<file path="src/rtl/butterfly_mult_add_sched.sv">
// Round-robin sequencer sharing one external 16-bit carry-chained adder between two
// wide-add requesters; each request runs one word per cycle, low word first.
module butterfly_mult_add_sched #(
    parameter int NWORDS = 2,
    parameter int IDXW   = 3
) (
    input  logic                 clk,
    input  logic                 reset_n,
    input  logic                 a_valid,
    output logic                 a_ready,
    input  logic [16*NWORDS-1:0] a_op1,
    input  logic [16*NWORDS-1:0] a_op2,
    input  logic                 a_cin,
    input  logic                 b_valid,
    output logic                 b_ready,
    input  logic [16*NWORDS-1:0] b_op1,
    input  logic [16*NWORDS-1:0] b_op2,
    input  logic                 b_cin,
    output logic [15:0]          add_operand1,
    output logic [15:0]          add_operand2,
    output logic                 add_carryin,
    input  logic [15:0]          add_result,
    input  logic                 add_carry_out,
    output logic                 res_valid,
    input  logic                 res_ready,
    output logic [16*NWORDS-1:0] res_sum,
    output logic                 res_carry,
    output logic                 res_tag,
    output logic                 busy
);

    localparam int W = 16 * NWORDS;

    typedef enum logic [1:0] {
        IDLE = 2'd0,
        RUN  = 2'd1,
        DONE = 2'd2
    } state_t;

    state_t          state_r;
    state_t          state_nxt_s;
    logic [IDXW-1:0] idx_r;
    logic            carry_r;
    logic [W-1:0]    op1_r;
    logic [W-1:0]    op2_r;
    logic [W-1:0]    res_sum_r;
    logic            res_carry_r;
    logic            res_tag_r;
    logic            last_grant_r;
    logic            grant_a_s;
    logic            grant_b_s;
    logic            last_word_s;

    // Selects 16-bit word i of a wide operand without a variable part-select.
    function automatic logic [15:0] word_sel(input logic [W-1:0] v, input logic [IDXW-1:0] i);
        logic [15:0] w;
        w = 16'h0000;
        for (int k = 0; k < NWORDS; k++) begin
            w = w | (v[k*16 +: 16] & {16{i == IDXW'(k)}});
        end
        return w;
    endfunction

    assign last_word_s = (idx_r == IDXW'(NWORDS - 1));

    // Grant arbitration: single requester wins outright, a tie goes to the one not served last.
    always_comb begin
        grant_a_s = 1'b0;
        grant_b_s = 1'b0;
        if (state_r == IDLE && reset_n) begin
            if (a_valid && b_valid) begin
                grant_a_s = last_grant_r;
                grant_b_s = ~last_grant_r;
            end else begin
                grant_a_s = a_valid;
                grant_b_s = b_valid;
            end
        end else begin
            grant_a_s = 1'b0;
            grant_b_s = 1'b0;
        end
    end

    // Next-state decode.
    always_comb begin
        state_nxt_s = state_r;
        case (state_r)
            IDLE: begin
                if (grant_a_s || grant_b_s) begin
                    state_nxt_s = RUN;
                end else begin
                    state_nxt_s = IDLE;
                end
            end
            RUN: begin
                if (last_word_s) begin
                    state_nxt_s = DONE;
                end else begin
                    state_nxt_s = RUN;
                end
            end
            DONE: begin
                if (res_ready) begin
                    state_nxt_s = IDLE;
                end else begin
                    state_nxt_s = DONE;
                end
            end
            default: state_nxt_s = IDLE;
        endcase
    end

    // Adder drive: current word and chained carry while running, quiet otherwise.
    always_comb begin
        add_operand1 = 16'h0000;
        add_operand2 = 16'h0000;
        add_carryin  = 1'b0;
        if (state_r == RUN) begin
            add_operand1 = word_sel(op1_r, idx_r);
            add_operand2 = word_sel(op2_r, idx_r);
            add_carryin  = carry_r;
        end else begin
            add_operand1 = 16'h0000;
            add_operand2 = 16'h0000;
            add_carryin  = 1'b0;
        end
    end

    // State, operand capture and word-serial result accumulation.
    always_ff @(posedge clk) begin
        if (!reset_n) begin
            state_r      <= IDLE;
            idx_r        <= '0;
            carry_r      <= 1'b0;
            op1_r        <= '0;
            op2_r        <= '0;
            res_sum_r    <= '0;
            res_carry_r  <= 1'b0;
            res_tag_r    <= 1'b0;
            last_grant_r <= 1'b1;
        end else begin
            state_r <= state_nxt_s;
            case (state_r)
                IDLE: begin
                    if (grant_a_s || grant_b_s) begin
                        op1_r        <= grant_b_s ? b_op1 : a_op1;
                        op2_r        <= grant_b_s ? b_op2 : a_op2;
                        carry_r      <= grant_b_s ? b_cin : a_cin;
                        res_tag_r    <= grant_b_s;
                        last_grant_r <= grant_b_s;
                        idx_r        <= '0;
                    end
                end
                RUN: begin
                    for (int k = 0; k < NWORDS; k++) begin
                        if (idx_r == IDXW'(k)) begin
                            res_sum_r[k*16 +: 16] <= add_result;
                        end
                    end
                    carry_r <= add_carry_out;
                    if (last_word_s) begin
                        res_carry_r <= add_carry_out;
                        idx_r       <= '0;
                    end else begin
                        idx_r <= idx_r + IDXW'(1);
                    end
                end
                DONE: begin
                    idx_r <= '0;
                end
                default: begin
                    idx_r <= '0;
                end
            endcase
        end
    end

    assign a_ready   = grant_a_s;
    assign b_ready   = grant_b_s;
    assign res_valid = (state_r == DONE);
    assign busy      = (state_r != IDLE);
    assign res_sum   = res_sum_r;
    assign res_carry = res_carry_r;
    assign res_tag   = res_tag_r;

endmodule

</file>
<file path="config.mk">
export PLATFORM = asap7
export DESIGN_NAME = butterfly_mult_add_sched
export DESIGN_NICKNAME = d
export VERILOG_FILES = /design/src/rtl/butterfly_mult_add_sched.sv
export SDC_FILE = /design/constraint.sdc
export NUM_CORES = 1
export LEC_CHECK = 0
export BUFFER_PORTS_ARGS = -buffer_cell BUFx2_ASAP7_75t_R
export CAP_MARGIN = 20
export CORE_MARGIN = 1
export CORE_UTILIZATION = 48
export CORNER = WC
export CTS_BUF_LIST = BUFx16f_ASAP7_75t_R
export DETAILED_ROUTE_END_ITERATION = 7
export PLACE_DENSITY = 0.79
export SKIP_CTS_REPAIR_TIMING = 1
export SYNTH_ARGS = -nofsm -noshare
export SYNTH_HDL_FRONTEND = slang
export SYNTH_SLANG_ARGS = --single-unit
</file>
<file path="constraint.sdc">
# times in ps, capacitances in fF
create_clock -name clk -period 380 [get_ports clk]
set_clock_uncertainty 5 [all_clocks]
set_input_delay 57 -clock clk [delete_from_list [all_inputs] [get_ports clk]]
set_output_delay 57 -clock clk [all_outputs]
set_load 0.5 [all_outputs]
</file>
=== Word level (Yosys, flattened, before mapping) ===
Cells that the tools add are included.

* Flip-flop bits (word level): 105
* Latch bits: 0
* RAM bits: 0
* ROM bits: 0
* Input bits: 152
* Output and inout bits: 71
* Logic and storage cells: 52
* Memories: 0

* Add/subtract/negate cells: 1
* Multiply operators: 0
* Divide/modulo/power cells: 0
* Magnitude comparators: 0
* Eq/ne operators: 4
* Shift operators: 0
* Mux-type cells: 19
* Bitwise logic cells: 7
* Reduce and logical (&&, ||, !) cells: 11

{| class="wikitable"
|+ Operators by type and width
! kind !! count
|-
| bitwise AND 16 bit || 4
|-
| 2-to-1 mux 32 bit || 2
|-
| 2-to-1 mux 16 bit || 2
|-
| bitwise OR 16 bit || 2
|-
| 2-to-1 mux 1 bit || 8
|-
| AND reduction 2 bit || 4
|-
| 2-to-1 mux 3 bit || 2
|-
| one-hot mux 2 bit (3 select lines) || 1
|-
| one-hot mux 3 bit (2 select lines) || 1
|-
| 2-to-1 mux 2 bit || 2
|-
| nonzero test 2 bit || 2
|-
| adder 3 x 1 -> 3 bit (second input constant) || 1
|-
| equality test 3 x 1 -> 1 bit (second input constant) || 1
|-
| zero test 3 bit || 1
|-
| equality test 2 x 1 -> 1 bit (second input constant) || 1
|-
| equality test 2 bit (second input constant) || 1
|-
| logical AND 1 bit || 2
|-
| zero test 2 bit || 1
|-
| != test 2 x 1 -> 1 bit (second input constant) || 1
|-
| one-hot mux 1 bit (2 select lines) || 1
|-
| logical OR 1 bit || 1
|-
| inverter 1 bit || 1
|}

=== Longest topological paths before layout ===
Gate-level depths: netlist (run 1).

* Depth after elaboration: 6
* Depth in mapped cells: 8
* Mapped depth without buffers: 5

=== Least setup slack after synthesis (run 1) ===
No wires, ideal clock.

* Kind: register to output
* Start point: reg state_r[1]
* End point: out add_operand1[0]
* Arrival: 331.8 ps
* Setup slack: -13.8 ps
* Cell stages (with the launch flop): 8
* Path through: DFFHQNx1 -> BUFx6f -> INVx2 -> OR4x1 -> BUFx6f -> BUFx6f -> BUFx4f -> OAI22x1

* Longest elaborated chain between the ends: 2

{| class="wikitable"
|+ RTL lines
! element !! RTL line !! source
|-
| from (decl) || 40 || <nowiki>state_t state_r;</nowiki>
|-
| from (signal assigned) || 142 || <nowiki>state_r <= state_nxt_s;</nowiki>
|-
| equality test 2 x 1 -> 1 bit || 118 || <nowiki>if (state_r == RUN) begin</nowiki>
|-
| 2-to-1 mux 16 bit || 118 ||
|-
| to (decl) || 19 || <nowiki>output logic [15:0] add_operand1,</nowiki>
|}

No other way between the ends.

=== Worst setup path after layout (run 1) ===
* Start point: reg state_r[1]
* End point: out add_operand1[6]

The elaborated chain is that of the path after synthesis.

==> metrics.md, run 1 <==
| Metric | Value |
|---|---|
| Critical Path Source | `state_r[1]` |
| Die height | `15.6 microns` |
| Pin count of the biggest net entering global routing | `42` |
| Clock root cell | `BUFx16f` |
| Internal power | `roughly 0.55 mW` |
| Via density | `~6.8` |
| Crit path largest cell delay | `96 ps` |
| Number of global-route vias before repair | `slightly above 6000` |
| CP cell instances | `INVx2 -> OR4x2 -> BUFx10 -> OAI22x1 -> BUFx2` |
| Die width | `15.6 microns` |
| Area after DPL | `104 sq um` |
| Syn_nets | `between 700 and 800` |
| Combinational power share | `0.219` |
| Max-Cap Viols | `0` |
| Synthesized area per cell | `0.140 sq um` |
| Core Area | `183 sq um` |
| Failing checks | `negative setup slack` |
| Register share of total power | `0.415` |
| Crit path time final | `461 ps` |
| Sequential-to-total area share from yosys stat | `0.345` |
| Crit Reg-Reg Startpoint | `state_r[1]` |
| Worst Slack Setup Final | `-80.8 ps` |
| Layout cell share with drive strength beyond 1 | `0.640` |
| DP HPWL | `1450 microns` |
| Final design utilization | `0.613` |
| RSZ-0062 raised after global routing | `yes` |
| WP depth | `5` |
| Global route overflow | `0` |
| Routed wl M3 | `between 800 and 900 microns` |
| Place WS | `-19.6 ps` |
| Io pins | `223` |
| Clock power share | `0.366` |
| Yosys cell types | `25` |
| First-pass GRT wire length | `between 2000 and 3000 microns` |
| Die area | `between 200 and 250 sq um` |
| Routability cong. | `0.566` |
| Yosys reg bits | `105` |
| Syn-to-layout area delta | `26.2%` |
| Worst-path clk slew | `19 ps` |
| Via count | `~6300` |
| Critical Path Sink | `add_operand1[6]` |
| Synth Warn # | `1` |
| Drc violations | `0` |
| Buffers & Inverters on Critical Path | `3` |
| DR WL M4 | `~210 microns` |
| CP Max Fanout | `15` |
| Reg2reg end | `op1_r[31]` |
| Clk Latency, worst-skew pair | `66 ps` |
| Num CTS Buffers | `9` |
| Routed len/inst | `about 2.1 microns` |
| Fin nets | `985` |
| CTS tree | `built` |
| Top delay family on crit path | `buffers and inverters` |
| CP Data Arrival Time | `about 400 ps` |
| Worst path required time | `318 ps` |
| Final setup violation count | `118` |
| Slowest stage cell on the critical path | `DFFHQNx1` |
| Row count | `50` |
| Worst Setup End Kind | `output port` |
| Initial drt markers | `146` |
| CP Launch Type | `flop` |
| PortBufs | `222` |
| N_diodes | `0` |
| Wirelength, routed | `1970 microns` |
| Peak supply drop | `2830 uV` |
| Fin area | `between 100 and 150 sq um` |
| Net Sw Power | `between 0.15 and 0.2 mW` |
| Measured slew at the worst slew-check pin | `roughly 98 ps` |
| Deepest clock path buffer count | `2` |
| Final period util | `1.21` |
| Max Fclk | `2.17 GHz` |
| Gr usage total | `0.0932` |
| M2 wire length | `around 770 microns` |
| R2r setup slk | `-32 ps` |
| Outcome | `finished, violations left` |
| Critical path class | `reg2out` |
| Pins over their slew limit | `0` |
| Relative slew slack | `0.694` |
| R2R cell count | `7` |
| Final Hold Viols | `0` |
| H-tree depth | `3` |
| Clk sinks | `~110` |
| Worst min path class | `in2reg` |
| Leak | `1520 nW` |
| DRT Pass-1 Iters | `3` |
| Tot Pwr | `0.748 mW` |
| Syn Inst Count | `636` |
| Power density over cell area | `approximately 6700 mW/mm^2` |
| Initial Utilization | `0.486` |
| Syn Std Cell Area | `88.9 sq um` |
| Post-DRT Antenna Nets | `0` |
| Net Sw Frac | `0.266` |
sequential cells by signal, summed over array words and instances (netlist names):
name          flops
state_r           2
op2_r            32
idx_r             3
last_grant_r      1
res_sum          32
op1_r            32
carry_r           1
res_tag           1
res_carry         1
logic make-up (layout without fill, tap and decap cells):
family / after synthesis / after routing / share of synthesized area
flops: 105 / 105 / 0.345
compound gates: 209 / 210 / 0.360
buf+inv: 138 / 339 / 0.113
simple gates: 184 / 184 / 0.182
layout make-up:
| type | instances | area [sq um] |
|---|---|---|
| inverter | 46 | 2.13 |
| clock buffer | 11 | 3.53 |
| tap | 100 | 2.92 |
| fill | 881 | 70.8 |
| multi-input combinational | 394 | 48.4 |
| clock inverter | 5 | 1.17 |
| timing repair buffer | 277 | 23.4 |
| sequential | 105 | 30.6 |
cells in the mapped netlist:
cell | n | area (sq um)
BUFx4f | 7 | 0.816
OAI21x1 | 1 | 0.117
BUFx3 | 30 | 2.62
AND3x1 | 7 | 0.612
AO21x1 | 4 | 0.350
BUFx6f | 8 | 1.17
AO221x1 | 1 | 0.146
AND2x2 | 132 | 11.5
OA31x2 | 64 | 14.0
AO33x2 | 1 | 0.146
AO211x2 | 1 | 0.233
BUFx2 | 47 | 3.43
OA211x2 | 36 | 4.20
NAND2x1 | 36 | 3.15
NAND3x1 | 1 | 0.160
AOI221x1 | 1 | 0.204
OR3x1 | 6 | 0.525
INVx1 | 44 | 1.92
AO32x1 | 1 | 0.117
INVx2 | 2 | 0.117
OAI22x1 | 32 | 4.67
AOI21x1 | 65 | 7.58
DFFHQNx1 | 105 | 30.6
OA21x2 | 2 | 0.204
OR4x1 | 2 | 0.204
worst register-to-register path: stages, from the launching register on:
cell	delay, ps
DFFHQNx1	97
BUFx3	42
NAND3x1	31
AO211x2	61
BUFx6f	44
BUFx12f	37
AND2x2	40
OA31x2	36
through the flow:
| step | TNS (ps) | instances | hold WS (ps) |
|---|---|---|---|
| 6_report | -4502 | 938 | 28.4 |
| 5_1_grt | -5756 | 938 | 26.6 |
| 4_1_cts | -2990 | 920 | 20.6 |
| 3_5_place_dp | -442 | 904 | 88.3 |
| 3_3_place_gp | -217 | 904 | 87.5 |
| 2_1_floorplan | -48.9 | 636 | 69.8 |
how the worst min path moves through the flow:
stage	start	to	slack, ps	cells past startpoint
floorplan	res_ready	state_r[1]	70	2
detailed placement	res_tag	res_tag	88	2
CTS	res_ready	state_r[1]	21	3
global route	res_ready	state_r[1]	27	3
finish	res_ready	state_r[1]	28	3
global placement	res_tag	res_tag	88	2
cells in the final DEF, fill, tap and decap left out, drive strengths merged:
master	n
DFFHQN	105
OA31	64
CKINVDC	3
AO221	1
AOI221	1
NAND2	36
OA21	2
OAI21	1
OAI22	32
INV	48
OA211	36
AO33	1
NAND3	1
AO21	5
AO32	1
OR3	6
BUF	288
AND2	132
AND3	7
AOI21	65
AO211	1
OR4	2
routing by layer:
layer / GRT usage / vias up / part of all wire
M3: 0.168 / 370 / 0.44
M6: 0 / 0 / 0
M5: 0.0452 / 0 / 0.067
M2: 0.205 / 3292 / 0.39
M4: 0.0425 / 143 / 0.10
M7: 0 / - / 0
M1: - / 2538 / -
power groups by stage:
stage                     logic (mW)  registers (mW)  clock network [mW]
after CTS                      0.155           0.310               0.277
after floorplan                0.125           0.315                   0
final                          0.164           0.310               0.273
after detailed placement       0.154           0.317                   0
after global placement         0.153           0.318                   0
after global routing           0.172           0.311               0.284
Note: power is estimated with default switching activity, not from simulation.
==> run 2: changes to the inputs <==
--- a/config.mk
+++ b/config.mk
@@ -8,11 +8,11 @@
 export BUFFER_PORTS_ARGS = -buffer_cell BUFx2_ASAP7_75t_R
 export CAP_MARGIN = 20
 export CORE_MARGIN = 1
-export CORE_UTILIZATION = 48
+export CORE_UTILIZATION = 57
 export CORNER = WC
 export CTS_BUF_LIST = BUFx16f_ASAP7_75t_R
 export DETAILED_ROUTE_END_ITERATION = 7
-export PLACE_DENSITY = 0.79
+export PLACE_DENSITY = 0.88
 export SKIP_CTS_REPAIR_TIMING = 1
 export SYNTH_ARGS = -nofsm -noshare
 export SYNTH_HDL_FRONTEND = slang
==> constraint.sdc (replaced) <==
# times in ps, capacitances in fF
create_clock -name clk -period 568 [get_ports clk]
set_clock_uncertainty 5 [all_clocks]
set_input_delay 85.2 -clock clk [delete_from_list [all_inputs] [get_ports clk]]
set_output_delay 85.2 -clock clk [all_outputs]
set_load 0.5 [all_outputs]
==> run 2 against run 1 <==
  * The run now ends clean
  * Global-route usage increased by 1.5 points
  * Via count down 0.50%
  * Count of clock-buffer cells in the layout is 1 lower
  * First-iteration DRC count increased by 32%
  * Combinational power shrank 39%
  * Flip-flop and latch count unchanged
  * Worst setup slack better by 100 ps
  * Core utilization up 8.3 points
==> metrics.md, run 2 (synthesized netlist as in run 1, its figures left out) <==
| Metric | Value |
|---|---|
| Multi-input logic area | `48.2 sq um (-0.48%)` |
| Reg area | `30.6 sq um (about the same)` |
| Routability cong. | `0.586 (+3.6%)` |
| PortBufs | `222 (unchanged)` |
| Worst Setup End Kind | `output port` |
| Place WS | `78.3 ps (+97.9 ps)` |
| Peak supply drop | `2030 uV (-28%)` |
| Clk sinks | `105 (unchanged)` |
| Layout cell share with drive strength beyond 1 | `0.619 (-0.0208)` |
| DP HPWL | `1410 microns (-2.6%)` |
| Initial drt markers | `192 (+32%)` |
| Io pins | `223 (unchanged)` |
| Die area | `210 sq um (-14%)` |
| Die height | `14.5 microns (-7.2%)` |
| Final design utilization | `0.695 (+0.0825)` |
| Clk Latency, worst-skew pair | `66 ps (about the same)` |
| Final period util | `0.962` |
| CP Max Fanout | `15 (unchanged)` |
| Wirelength, routed | `1870 microns (-5.0%)` |
| H-tree depth | `3 (unchanged)` |
| Row count | `45 (-10%)` |
| Syn-to-layout area delta | `18.1%` |
| Worst Slack Setup Final | `21.8 ps (+103 ps)` |
| Global route overflow | `0 (unchanged)` |
| Net Sw Frac | `0.264 (-0.00258)` |
| Final setup violation count | `0 (-100%)` |
| Power density over cell area | `4520 mW/mm^2 (-32%)` |
| Num CTS Buffers | `9 (unchanged)` |
| Worst min path class | `in2reg` |
| Most common cell after layout, fill and taps aside | `BUFx2` |
| Gr usage total | `0.108 (+0.0150)` |
| Deepest clock path buffer count | `2 (unchanged)` |
| Number of global-route vias before repair | `6260 (+0.76%)` |
| CP Data Arrival Time | `456 ps (+57 ps)` |
| Post-DRT Antenna Nets | `0 (unchanged)` |
| Relative slew slack | `0.143 (-0.550)` |
| First-pass GRT wire length | `2940 microns (+0.34%)` |
| Worst path required time | `478 ps (+160 ps)` |
| Routed len/inst | `2.11 microns (+0.71%)` |
| Measured slew at the worst slew-check pin | `274 ps (+176 ps)` |
| Hold depth | `3 (unchanged)` |
| Net Sw Power | `0.125 mW (-37%)` |
| Crit path time final | `546 ps` |
| DRT Pass-1 Iters | `4 (+1)` |
| Slowest stage cell on the critical path | `DFFHQNx1` |
| CTS tree | `built` |
| Pin count of the biggest net entering global routing | `67 (+60%)` |
| R2R cell count | `5 (-2)` |
| Via density | `7.13 (+5.5%)` |
| Fin Setup TNS | `0 ps (+4502 ps)` |
| Register share of total power | `0.439 (+0.024)` |
| Core Area | `151 sq um (-18%)` |
| CP cell instances | `INVx1 -> OR4x1 -> BUFx2 -> OAI22x1 -> BUFx2` |
| Final Hold Viols | `0 (unchanged)` |
| Max-Cap Viols | `0 (unchanged)` |
| Internal power | `0.348 mW (-36%)` |
| Worst-path clk slew | `19 ps (about the same)` |
| Max Fclk | `1.83 GHz` |
| Clock root cell | `BUFx16f` |
| # fillers | `696 (-21%)` |
| Die width | `14.5 microns (-7.2%)` |
| Pins over their slew limit | `0 (unchanged)` |
| Outcome | `finished, final reports clean` |
| Clock power share | `0.350 (-0.016)` |
| Combinational power share | `0.211 (-0.008)` |
| CP Launch Type | `flop` |
| Most frequent CP cell | `BUFx2` |
| RSZ-0062 raised after global routing | `no` |
| Via count | `6311 (-0.50%)` |
| Initial Utilization | `0.589 (+0.103)` |
| Most frequent cells in the layout | `225 x BUFx2, 132 x AND2x2, 104 x DFFHQNx1, 65 x AOI21x1, 64 x OA31x2` |
| N_diodes | `0 (unchanged)` |
| Drc violations | `0 (unchanged)` |
| Crit path largest cell delay | `104 ps (+8 ps)` |
| Fin nets | `943 (-4.3%)` |
| Critical path class | `reg2out` |
| Leak | `1350 nW (-11%)` |
-- run 2: changes by cell type in the layout (fill, tap and decap cells not counted), sizes merged --
| cell | change |
|---|---|
| AO21 | -1 |
| BUF | -42 |
| CKINVDC | -3 |
| INV | +3 |
-- run 2: cell type report --
class / instances / area share
multi-input cells: 393 / 0.459
flip-flops and latches: 105 / 0.292
repair buffers: 236 / 0.169
clock buffers: 10 / 0.0306
well taps: 90 / 0.0250
inverters: 46 / 0.0200
clock inverters: 5 / 0.00431
-- run 2: worst max-delay path: cells and delay by family (launching register included) --
kind | cells | cell delay [ps]
simple gates | 1 | 72
compound gates | 1 | 42
flops | 1 | 104
buf+inv | 3 | 162
-- run 2: worst paths after layout --
kind	from	end	slack [ps]
worst min-delay path	res_ready	state_r[1]	57
worst max-delay path	idx_r[0]	add_operand1[0]	22
worst max register to register	state_r[1]	op1_r[7]	65
worst min register to register	res_tag	res_tag	88
-- run 2: power groups by stage --
| stage | clock network [mW] | registers (mW) | logic [mW] |
|---|---|---|---|
| global placement | 0 | 0.212 | 0.0982 |
| floorplan | 0 | 0.211 | 0.0820 |
| detailed placement | 0 | 0.213 | 0.0998 |
| global route | 0.173 | 0.209 | 0.105 |
| finish | 0.166 | 0.208 | 0.100 |
| CTS | 0.167 | 0.208 | 0.100 |
-- run 2: per-stage QoR --
stage               hold WS, ps  std cells  total power [mW]  area, sq um
global placement           86.8        870             0.311          101
global route               54.2        885             0.487          105
floorplan                  83.9        636             0.293         88.9
finish                     56.6        885             0.474          105
detailed placement         88.3        870             0.313          101
CTS                        54.9        885             0.476          105
-- run 2: layer usage --
| layer | vias up | GRT usage | wire length [microns] |
|---|---|---|---|
| M7 | - | 0 | 0 |
| M6 | 0 | 0 | 0 |
| M5 | 0 | 0.0605 | 156 |
| M4 | 139 | 0.0390 | 204 |
| M3 | 436 | 0.206 | 855 |
| M2 | 3285 | 0.227 | 652 |
| M1 | 2451 | - | - |
==> run 3: changes to the inputs <==
==> constraint.sdc (replaced) <==
# times in ps, capacitances in fF
create_clock -name clk -period 568 [get_ports clk]
set_clock_uncertainty 5 [all_clocks]
set_input_delay 56.8 -clock clk [delete_from_list [all_inputs] [get_ports clk]]
set_output_delay 56.8 -clock clk [all_outputs]
set_load 0.5 [all_outputs]
==> run 3 against run 2 <==
  * Largest cell class unchanged
  * Total power increased by 0.95%
  * Die area unchanged
  * First-iteration DRC count decreased by 18%
==> metrics.md, run 3 (synthesized netlist as in run 1, its figures left out) <==
| Metric | Value |
|---|---|
| Outcome | `finished, final reports clean` |
| Clk Latency, worst-skew pair | `67 ps (about the same)` |
| Measured slew at the worst slew-check pin | `256 ps (-18.5 ps)` |
| DRT Pass-1 Iters | `4 (unchanged)` |
| Deepest clock path buffer count | `2 (unchanged)` |
| Number of global-route vias before repair | `6286 (+0.42%)` |
| H-tree depth | `3 (unchanged)` |
| Reg2reg end | `op1_r[8]` |
| M2 wire length | `638 microns (-2.1%)` |
| CP cell instances | `INVx2 -> OR4x1 -> BUFx3 -> OAI22x1 -> BUFx2` |
| Io pins | `223 (unchanged)` |
| Post-DRT Antenna Nets | `0 (unchanged)` |
| Peak supply drop | `2220 uV (+9.3%)` |
| Worst-path clk slew | `18 ps (about the same)` |
| Final period util | `0.952 (-0.00919)` |
| Most frequent cells in the layout | `226 x BUFx2, 132 x AND2x2, 105 x DFFHQNx1, 65 x AOI21x1, 64 x OA31x2` |
| Critical Path Sink | `add_operand1[4]` |
| Final setup violation count | `0 (unchanged)` |
| First-pass GRT wire length | `2930 microns (-0.41%)` |
| CTS tree | `built` |
| Via density | `6.96 (-2.4%)` |
| CP Data Arrival Time | `479 ps (+23 ps)` |
| Worst path required time | `506 ps (+28 ps)` |
| Initial drt markers | `157 (-18%)` |
| CP Max Fanout | `40 (+25)` |
| Hold WS | `25.9 ps (-30.7 ps)` |
| Clock root cell | `BUFx16f` |
| Critical path class | `reg2out` |
| Routed wl M3 | `879 microns (+2.8%)` |
| Slowest stage cell on the critical path | `DFFHQNx1` |
| Core Area | `151 sq um (unchanged)` |
| CP Launch Type | `flop` |
| Crit path largest cell delay | `131 ps (+27 ps)` |
| Num CTS Buffers | `9 (unchanged)` |
| Die area | `210 sq um (unchanged)` |
| Fin nets | `943 (unchanged)` |
| Clk sinks | `105 (unchanged)` |
| Die width | `14.5 microns (unchanged)` |
| DR top layer | `M5` |
| Wirelength, routed | `1850 microns (-1.1%)` |
| Routed len/inst | `2.09 microns (-1.2%)` |
| Initial Utilization | `0.589 (unchanged)` |
| Crit Reg-Reg Startpoint | `state_r[1]` |
| Tot Pwr | `0.479 mW (+0.95%)` |
| Global route overflow | `0 (unchanged)` |
| DR WL M4 | `184 microns (-9.8%)` |
| Buffers & Inverters on Critical Path | `3 (unchanged)` |
| Die height | `14.5 microns (unchanged)` |
| Row count | `45 (unchanged)` |
| Crit path time final | `541 ps (-5.22 ps)` |
| R2R cell count | `5 (unchanged)` |
| Top delay family on crit path | `buffers and inverters` |
| Worst Setup End Kind | `output port` |
| Via count | `6169 (-2.3%)` |
| Most common cell after layout, fill and taps aside | `BUFx2` |
| N_diodes | `0 (unchanged)` |
| Final Hold Viols | `0 (unchanged)` |
| Pin count of the biggest net entering global routing | `67 (unchanged)` |
| Relative slew slack | `0.201 (+0.0578)` |
| Pins over their slew limit | `0 (unchanged)` |
| DP HPWL | `1420 microns (+0.82%)` |
| Syn-to-layout area delta | `18.1% (about the same)` |
| Worst min path class | `in2reg` |
| Routability cong. | `0.584 (-0.26%)` |
| PortBufs | `222 (unchanged)` |
| Power density over cell area | `4560 mW/mm^2 (+0.92%)` |
| Critical Path Source | `state_r[1]` |
| Fin Setup TNS | `0 ps (unchanged)` |
| Max-Cap Viols | `0 (unchanged)` |
| Gr usage total | `0.107 (-0.00141)` |
| RSZ-0062 raised after global routing | `no` |
| # fillers | `697 (+0.14%)` |
| Hold_sp | `res_ready` |
| Drc violations | `0 (unchanged)` |
| Leak | `1340 nW (-0.44%)` |
| Max Fclk | `1.85 GHz (+0.97%)` |
| WP depth | `5 (unchanged)` |
| Layout cell share with drive strength beyond 1 | `0.618 (-0.000777)` |
| Final design utilization | `0.696 (about the same)` |
| R2r setup slk | `94 ps (+29 ps)` |
[run 3: cell types whose count changed in the layout (fill, tap and decap cells not counted)]
cell / delta
BUFx2: +1
BUFx5: -1
DFFHQNx1: +1
DFFHQNx2: -1
INVx6: +1
INVx3: -1
INVx5: +1
BUFx3: +1
BUFx6f: -1
[run 3: metrics by stage]
| step | instances | instance area [sq um] | setup slack [ps] |
|---|---|---|---|
| floorplan | 636 | 88.9 | 174 |
| global placement | 870 | 101 | 109 |
| detailed placement | 870 | 101 | 102 |
| CTS | 886 | 105 | 28.6 |
| global route | 886 | 105 | 10.7 |
| finish | 886 | 105 | 27.0 |
[run 3: power by group]
group          switching [mW]  internal, mW  total (mW)
logic                  0.0442        0.0549       0.100
clock network          0.0706        0.0996       0.170
registers              0.0132         0.195       0.208
total                   0.128         0.349       0.479
[run 3: per-layer routing]
| layer | GRT usage | vias to the layer above |
|---|---|---|
| M3 | 0.211 | 400 |
| M5 | 0.0552 | 0 |
| M2 | 0.219 | 3175 |
| M1 | - | 2452 |
| M7 | 0 | - |
| M6 | 0 | 0 |
| M4 | 0.0379 | 142 |
[run 3: how the worst min path moves through the flow]
stage                 end  slack (ps)  cells past startpoint
2_1_floorplan  state_r[1]          70                      2
3_3_place_gp      res_tag          87                      2
3_5_place_dp      res_tag          87                      2
4_1_cts        state_r[1]          23                      3
5_1_grt        state_r[1]          24                      3
6_report       state_r[1]          26                      3
[run 3: cell type report]
| class | count | area [sq um] | share of cell area |
|---|---|---|---|
| Multi-Input combinational cell | 393 | 48.2 | 0.459 |
| Clock inverter | 6 | 0.598 | 0.00570 |
| Sequential cell | 105 | 30.6 | 0.292 |
| Clock buffer | 10 | 3.21 | 0.0306 |
| Tap cell | 90 | 2.62 | 0.0250 |
| Timing Repair Buffer | 236 | 17.6 | 0.168 |
| Inverter | 46 | 2.10 | 0.0200 |
[run 3: worst register-to-register path: cells and delay by family (launching register included)]
kind / cells / stage delay (ps)
DFF: 1 / 127
and+or+nand+nor: 2 / 165
buffers and inverters: 1 / 69
AOI/OAI and AO/OA: 2 / 90
